**config.mk**
```make
export PLATFORM = asap7
export DESIGN_NAME = buffer_swap_controller
export DESIGN_NICKNAME = d
export VERILOG_FILES = /design/src/rtl/buffer_swap_controller.sv
export SDC_FILE = /design/constraint.sdc
export NUM_CORES = 1
export LEC_CHECK = 0
export BUFFER_PORTS_ARGS = -buffer_cell BUFx2_ASAP7_75t_R
export CAP_MARGIN = 20
export CORE_MARGIN = 1
export CORE_UTILIZATION = 41
export CORNER = WC
export CTS_CLUSTER_DIAMETER = 40
export CTS_CLUSTER_SIZE = 28
export DETAILED_ROUTE_END_ITERATION = 8
export PLACE_DENSITY = 0.66
export SLEW_MARGIN = 20
export SYNTH_ARGS = -nofsm -noshare
export SYNTH_HDL_FRONTEND = slang
export SYNTH_SLANG_ARGS = --single-unit
```
**constraint.sdc**
```tcl
# times in ps, capacitances in fF
create_clock -name clk -period 400 [get_ports clk]
set_input_delay 80 -clock clk [delete_from_list [all_inputs] [get_ports clk]]
set_output_delay 80 -clock clk [all_outputs]
set_load 10 [all_outputs]
```
**src/rtl/buffer_swap_controller.sv**
```systemverilog
`default_nettype none
// ============================================================================
// Module      : buffer_swap_controller
// Description : Double-buffer swap control between a renderer (writer) and a
//               VGA scan-out (reader). The renderer fills the back buffer
//               (~readSel). When the fill is complete, swapPending is raised.
//               The display buffer is swapped on the next frameStart, so the
//               swap never happens in the middle of a frame. When no complete
//               frame is ready at frameStart, the current frame is shown again.
// Revision    : 1.0 - initial release
// ----------------------------------------------------------------------------
// Optional feature macro: BUFFER_SWAP_DROP_COUNT_EN
//   When defined, adds the dropCount output. This is a saturating count of
//   frameStart pulses that arrived with no complete back buffer.
// ----------------------------------------------------------------------------
// Ports
//   clk          in   system clock, rising edge
//   resetN       in   asynchronous active-low reset
//   frameStart   in   one-cycle pulse at the first pixel of a frame
//   pixelReq     in   display requests the next pixel
//   wrValid      in   renderer presents a pixel write
//   wrReady      out  controller accepts a write (transfer = wrValid&&wrReady)
//   readEnable   out  read strobe to the double buffer
//   writeEnable  out  write strobe to the double buffer
//   rdAddr       out  display read index
//   wrAddr       out  back-buffer write index
//   readSel      out  displayed buffer (0 = A, 1 = B)
//   swapPending  out  back buffer complete, waiting for frameStart
//   swapDone     out  one-cycle pulse in the cycle after a swap
//   dropCount    out  [BUFFER_SWAP_DROP_COUNT_EN only] repeated-frame count
// ============================================================================
module buffer_swap_controller #(
  parameter int NUM_PIXELS = 16,
  parameter int ADDR_W     = 4
) (
  input  logic              clk,
  input  logic              resetN,
  input  logic              frameStart,
  input  logic              pixelReq,
  input  logic              wrValid,
  output logic              wrReady,
  output logic              readEnable,
  output logic              writeEnable,
  output logic [ADDR_W-1:0] rdAddr,
  output logic [ADDR_W-1:0] wrAddr,
  output logic              readSel,
  output logic              swapPending,
  output logic              swapDone
`ifdef BUFFER_SWAP_DROP_COUNT_EN
  ,
  output logic [15:0]       dropCount
`endif
);

  localparam logic [ADDR_W-1:0] LAST_ADDR = ADDR_W'(NUM_PIXELS - 1);

  typedef enum logic {
    W_FILL = 1'b0,
    W_WAIT = 1'b1
  } wr_state_t;

  wr_state_t wr_state;
  logic      swap;

  // wrReady is a pure decode of the state register, so it is glitch-free.
  assign wrReady     = (wr_state == W_FILL);
  assign writeEnable = wrValid && wrReady;
  assign readEnable  = pixelReq;

  // The registered swapPending is used here. A last write that lands in the
  // same cycle as frameStart therefore cannot swap until the next frame.
  assign swap = frameStart && swapPending;

  // Display read counter. frameStart restarts the scan and takes priority
  // over the increment.
  always_ff @(posedge clk or negedge resetN) begin
    if (!resetN) begin
      rdAddr <= '0;
    end else if (frameStart) begin
      rdAddr <= '0;
    end else if (pixelReq) begin
      rdAddr <= (rdAddr == LAST_ADDR) ? '0 : rdAddr + 1'b1;
    end
  end

  // Writer FSM together with the swap bookkeeping.
  always_ff @(posedge clk or negedge resetN) begin
    if (!resetN) begin
      wr_state    <= W_FILL;
      wrAddr      <= '0;
      readSel     <= 1'b0;
      swapPending <= 1'b0;
      swapDone    <= 1'b0;
    end else begin
      swapDone <= swap;
      case (wr_state)
        W_FILL: begin
          if (writeEnable) begin
            if (wrAddr == LAST_ADDR) begin
              wrAddr      <= '0;
              swapPending <= 1'b1;
              wr_state    <= W_WAIT;
            end else begin
              wrAddr <= wrAddr + 1'b1;
            end
          end
        end
        W_WAIT: begin
          if (swap) begin
            readSel     <= ~readSel;
            swapPending <= 1'b0;
            wr_state    <= W_FILL;
          end
        end
        default: wr_state <= W_FILL;
      endcase
    end
  end

`ifdef BUFFER_SWAP_DROP_COUNT_EN
  // Counts frames that are repeated because no new frame was ready.
  always_ff @(posedge clk or negedge resetN) begin
    if (!resetN) begin
      dropCount <= 16'h0000;
    end else if (frameStart && !swapPending && (dropCount != 16'hFFFF)) begin
      dropCount <= dropCount + 16'h0001;
    end
  end
`endif

endmodule
`default_nettype wire

```
==> impl_metrics.json, run 1 <==
{
  "finalSetupTns_ps": 0,
  "r2r_end": "swapPending$_DFFE_PN0P_",
  "wl_m4_um": 11,
  "ys_seq_area_share_pct": 53.52,
  "layout.nets": 97,
  "gp_congestion": 0.4958,
  "period_minus_slack_ps": 385.8,
  "ctsHoldBuffers": 0,
  "power.density_mw_per_mm2": 3536,
  "crit_chain": "NAND2x2 -> INVx1 -> BUFx2",
  "die_w_um": 6.553,
  "clock_sinks": 12,
  "hold_violations": 0,
  "yosys.area_share.simple_pct": 19.21,
  "wl_m2_um": 52,
  "slew_headroom_pct": 71.04,
  "dpl_cell_area_sq_um": 11.15,
  "wl_um": 141,
  "grt_overflow": 0,
  "critical_path.top_delay_family": "flip-flops",
  "syn_area_per_cell_sq_um": 0.1545,
  "netlist_area_sq_um": 8.500,
  "drtPass1Iterations": 2,
  "yosys.area_share.xor_xnor_pct": 9.605,
  "antenna_cells": 0,
  "antenna_left": 0,
  "initial_core_util_pct": 43.90,
  "peakVddDrop_mv": 1.386,
  "ys.warnings.count": 1,
  "io_pins": 19,
  "synth_ff_type": "DFFASRHQNx1",
  "cts_buffers": 3,
  "via_count": 589,
  "vias_per_cell": 4.828,
  "synth_comb_area_leader": "simple AND/OR/NAND/NOR gates",
  "slowest_stage": "DFFASRHQNx1",
  "worstSetupPathType": "reg -> out",
  "worst-path-buf-inv": 2,
  "ys_types": 19,
  "synthCells": 55,
  "cts-resized-gates": 0,
  "max_freq_mhz": 2592,
  "fillCellCount": 117,
  "synth_area_leaders": "DFFASRHQNx1 (54%), XNOR2x2 (7.5%), INVx1 (6.7%)",
  "place_hpwl_um": 114.3,
  "crit_fanout": 5,
  "total_leakage_power_nw": 122.7,
  "drive_gt1_share_pct": 42.22,
  "async_flop_share_pct": 100.0,
  "rrSetupSlack_ps": 66,
  "synth_top_area_share_pct": 53.52,
  "finalSetupViolations": 0,
  "cp.required_ps": 320,
  "synth_compound_area_share_pct": 8.919,
  "grt_pass1_wl_um": 224,
  "critPathMaxStageDelay_ps": 127,
  "grt_pass1_vias": 552,
  "reg2reg_from": "wr_state$_DFF_PN0_",
  "io_buffer_count": 18,
  "coreArea_sq_um": 19.36,
  "reg2reg_depth": 4,
  "post_drt_wl_per_cell_um": 1.156,
  "grt_use_total_pct": 4.313,
  "worstMarginPinSlew_ps": 92.67,
  "drc": 0,
  "drv_slew": 0,
  "ys_ff_latch": 12,
  "status": "completed",
  "clockBufferDepth": 2,
  "htreeDepth": 1,
  "synth_top_cell_by_area": "DFFASRHQNx1",
  "hold_path.class": "in -> async",
  "fin_area_sq_um": 11.66,
  "rsz0062_at_grt": "no",
  "rows": 16,
  "critical_path_arrival_ps": 306,
  "synth.most_common_cell": "INVx1",
  "start_kind": "register",
  "fin_worst_skew_ps": 4.915,
  "wl_m3_um": 65,
  "syn_to_final_growth_pct": 37.22,
  "clk_pin_slew_ps": 33,
  "maxCapViolCount": 0,
  "insertion_delay_ps": 58,
  "drt_iter0_drc": 8,
  "synth_adder_area_share_pct": 0,
  "root_buffer": "BUFx2",
  "netlist_top_cells_count": "INVx1 (13), DFFASRHQNx1 (12), XNOR2x2 (4)",
  "endpoint_kind": "output port",
  "tritoncts": "built",
  "post-route-period-util_pct": 96.44,
  "grt_max_degree": 13,
  "die-area_sq_um": 42.94,
  "fp.dieH_um": 6.553
}
==> placed cells by master, fill, tap and decap left out, types with 2 or more instances in the layout <==
cell         instances
BUFx2               25
INVx1               13
DFFASRHQNx1         12
TIEHIx1             12
XNOR2x2              4
AND2x2               3
OAI21x1              3
OR3x1                3
NAND2x2              2
AND3x1               2
AO21x1               2
NOR2x1               2
==> state kept, by name, summed over array words and instances, names as in the netlist <==
signal and cells:
swapPending 1, wr_state 1, rdAddr 4, wrAddr 4, swapDone 1, readSel 1
==> timing repair <==
action,CTS,global route
hold endpoints to repair,0,0
endpoints found under the setup margin,0,1
setup buffers,0,4
==> worst max path at each step <==
stage / from / to / slack (ps) / cells after the start
2_1_floorplan: wr_state$_DFF_PN0_ / writeEnable / 8 / 2
3_3_place_gp: wr_state$_DFF_PN0_ / writeEnable / 81 / 3
3_5_place_dp: wr_state$_DFF_PN0_ / writeEnable / 76 / 3
4_1_cts: wr_state$_DFF_PN0_ / writeEnable / 5 / 3
5_1_grt: wr_state$_DFF_PN0_ / writeEnable / 5 / 3
6_report: wr_state$_DFF_PN0_ / writeEnable / 14 / 3
==> kinds of logic after synthesis <==
family	count (synthesis)
AOI/OAI and AO/OA	6
buffers and inverters	15
and+or+nand+nor	16
DFF	12
other	1
xor gates and xnor gates	5
==> per-layer routing <==
| layer | share of wire [%] | GRT usage (%) | vias to the layer above |
|---|---|---|---|
| M6 | 0 | 0 | 0 |
| M4 | 7.8 | 1.881 | 14 |
| M5 | 7.8 | 2.941 | 0 |
| M1 | - | - | 227 |
| M3 | 46 | 7.541 | 30 |
| M7 | 0 | 0 | - |
| M2 | 37 | 9.124 | 318 |
==> stage by stage <==
stage	hold WS (ps)	instances	utilization, %	worst slack, ps	total power (W)
global route	19.15	122	60.24	5.211	0.00004296
finish	19.88	122	60.24	14.25	0.00004125
floorplan	51.75	66	-	8.276	0.00002528
detailed placement	92.38	115	57.61	76.29	0.00002756
CTS	20.60	118	58.73	5.470	0.00004157
global placement	92.21	115	57.61	80.55	0.00002752
==> area by class of cell <==
class / count / area, sq um / area share (%)
Tie cell: 12 / 0.5249 / 4.500
Timing Repair Buffer: 22 / 1.604 / 13.75
Sequential cell: 12 / 4.549 / 39.00
Clock buffer: 3 / 0.2187 / 1.875
Tap cell: 32 / 0.9331 / 8.000
Multi-Input combinational cell: 27 / 3.208 / 27.50
Inverter: 14 / 0.6269 / 5.375
==> worst register-to-register path, stage by stage, from the launching register on <==
cell         delay (ps)
DFFASRHQNx1         122
NAND2x2              31
BUFx2                36
OR5x2                97
NAND2x2              24
==> report_power, final <==
group          internal [W]  leakage (nW)  switching [W]   total [W]
registers         0.0000184          25.3    0.000000605   0.0000190
clock network    0.00000601          2.83     0.00000818   0.0000142
logic            0.00000232          94.5     0.00000563  0.00000805
total             0.0000267           123      0.0000144   0.0000412
Note: power is estimated with default switching activity, not from simulation.
==> run 2: changes to the inputs <==
CTS_BUF_LIST = BUFx4_ASAP7_75t_R BUFx8_ASAP7_75t_R BUFx16f_ASAP7_75t_R   (was default)
==> run 2 against run 1 <==
Maximum frequency down 1.5%. Clock skew down 2.3 ps. Combinational power about the same. Largest power group unchanged. Power up 11%. Die area unchanged. Flip-flop and latch count unchanged. Cell count unchanged. Utilization up 0.45 points. Sequential power about the same.
==> impl_metrics.json, run 2 (synthesized netlist as in run 1, its figures left out) <==
{
  "ctsHoldBuffers": 0,
  "slew_headroom_pct": 71.02,
  "layout.nets": 97,
  "critical_path_arrival_ps": 312,
  "hold_violations": 0,
  "io_pins": 19,
  "power.density_mw_per_mm2": 3894,
  "grt_pass1_wl_um": 221,
  "drv_slew": 0,
  "cts-resized-gates": 0,
  "clk_pin_slew_ps": 24,
  "insertion_delay_ps": 68,
  "place_hpwl_um": 114.3,
  "initial_core_util_pct": 43.90,
  "reg.largest.list": "rdAddr (4), wrAddr (4)",
  "antenna_cells": 0,
  "gp_congestion": 0.4958,
  "max_freq_mhz": 2553,
  "fin_area_sq_um": 11.75,
  "grt_overflow": 0,
  "grt_use_total_pct": 4.157,
  "worstSetupPathType": "reg -> out",
  "via_count": 574,
  "hold_path.class": "in -> async",
  "cts_setup_buffers": 0,
  "drt_iter0_drc": 12,
  "vias_per_cell": 4.705,
  "status": "completed",
  "die_w_um": 6.553,
  "dpl_cell_area_sq_um": 11.15,
  "drc": 0,
  "layout.cells.non_filler": 122,
  "dp_cells": 115,
  "cts_buffers": 3,
  "fin_worst_skew_ps": 2.630,
  "maxCapViolCount": 0,
  "tritoncts": "built",
  "drive_gt1_share_pct": 42.22,
  "finalSetupTns_ps": 0,
  "fp.dieH_um": 6.553,
  "antenna_left": 0,
  "endpoint_kind": "output port",
  "worstMarginPinSlew_ps": 92.75,
  "io_buffer_count": 18,
  "finalSetupViolations": 0,
  "crit_fanout": 5,
  "grt_pass1_vias": 547,
  "total_leakage_power_nw": 124.8,
  "wl_um": 140,
  "grt_max_degree": 13,
  "syn_to_final_growth_pct": 38.25,
  "die-area_sq_um": 42.94,
  "post-route-period-util_pct": 97.91,
  "rsz0062_at_grt": "no",
  "coreArea_sq_um": 19.36,
  "clockBufferDepth": 2,
  "root_buffer": "BUFx4",
  "peakVddDrop_mv": 1.547,
  "start_kind": "register",
  "mostFrequentLayoutCell": "BUFx2",
  "htreeDepth": 1,
  "drtPass1Iterations": 2,
  "period_minus_slack_ps": 391.7,
  "rows": 16,
  "clock_sinks": 12,
  "layout_common_cells": "BUFx2 (22), INVx1 (13), DFFASRHQNx1 (12), TIEHIx1 (12), XNOR2x2 (4)",
  "cp.required_ps": 320,
  "fin_util_pct": 60.69,
  "post_drt_wl_per_cell_um": 1.148
}
-- run 2: report_power, final --
part	switching (W)	internal, W	total [W]
clock network	0.00000812	0.0000105	0.0000187
logic	0.00000562	0.00000232	0.00000804
registers	0.000000604	0.0000184	0.0000191
total	0.0000143	0.0000313	0.0000458
-- run 2: layout make-up --
type,instances,area [sq um]
inverters,14,0.6269
flip-flops and latches,12,4.549
fillers,116,7.611
tie cells,12,0.5249
clock buffers,3,0.3062
repair buffers,22,1.604
multi-input cells,27,3.208
well taps,32,0.9331
-- run 2: worst paths after layout --
path,from,end,slack [ps],cells past startpoint
worst min-delay path,resetN,wrAddr[2]$_DFFE_PN0P_,13,1
worst max-delay path,wr_state$_DFF_PN0_,writeEnable,8,3
worst max register to register,wr_state$_DFF_PN0_,swapPending$_DFFE_PN0P_,67,4
worst min register to register,wr_state$_DFF_PN0_,wr_state$_DFF_PN0_,108,1
max in group asynchronous,resetN,rdAddr[2]$_DFFE_PN0P_,363,1
min in group clk,frameStart,swapDone$_DFF_PN0_,49,2
-- run 2: metrics by stage --
stage / setup slack, ps / hold WS [ps] / total power (W)
CTS: 0.1238 / 14.97 / 0.00004601
detailed placement: 76.29 / 92.38 / 0.00002756
global placement: 80.55 / 92.21 / 0.00002752
global route: 0.6849 / 14.06 / 0.00004768
finish: 8.344 / 13.31 / 0.00004577
floorplan: 8.276 / 51.75 / 0.00002528
-- run 2: metal layers --
layer | wire, um | up-vias | global-route usage (%)
M7 | 0 | - | 0
M6 | 0 | 0 | 0
M5 | 11 | 0 | 2.028
M4 | 12 | 14 | 1.881
M3 | 64 | 27 | 7.391
M2 | 51 | 306 | 9.307
M1 | - | 227 | -
-- run 2: critical path: stages, from the launching register on --
cell and delay, ps:
DFFASRHQNx1 124, NAND2x2 45, INVx1 18, BUFx2 55
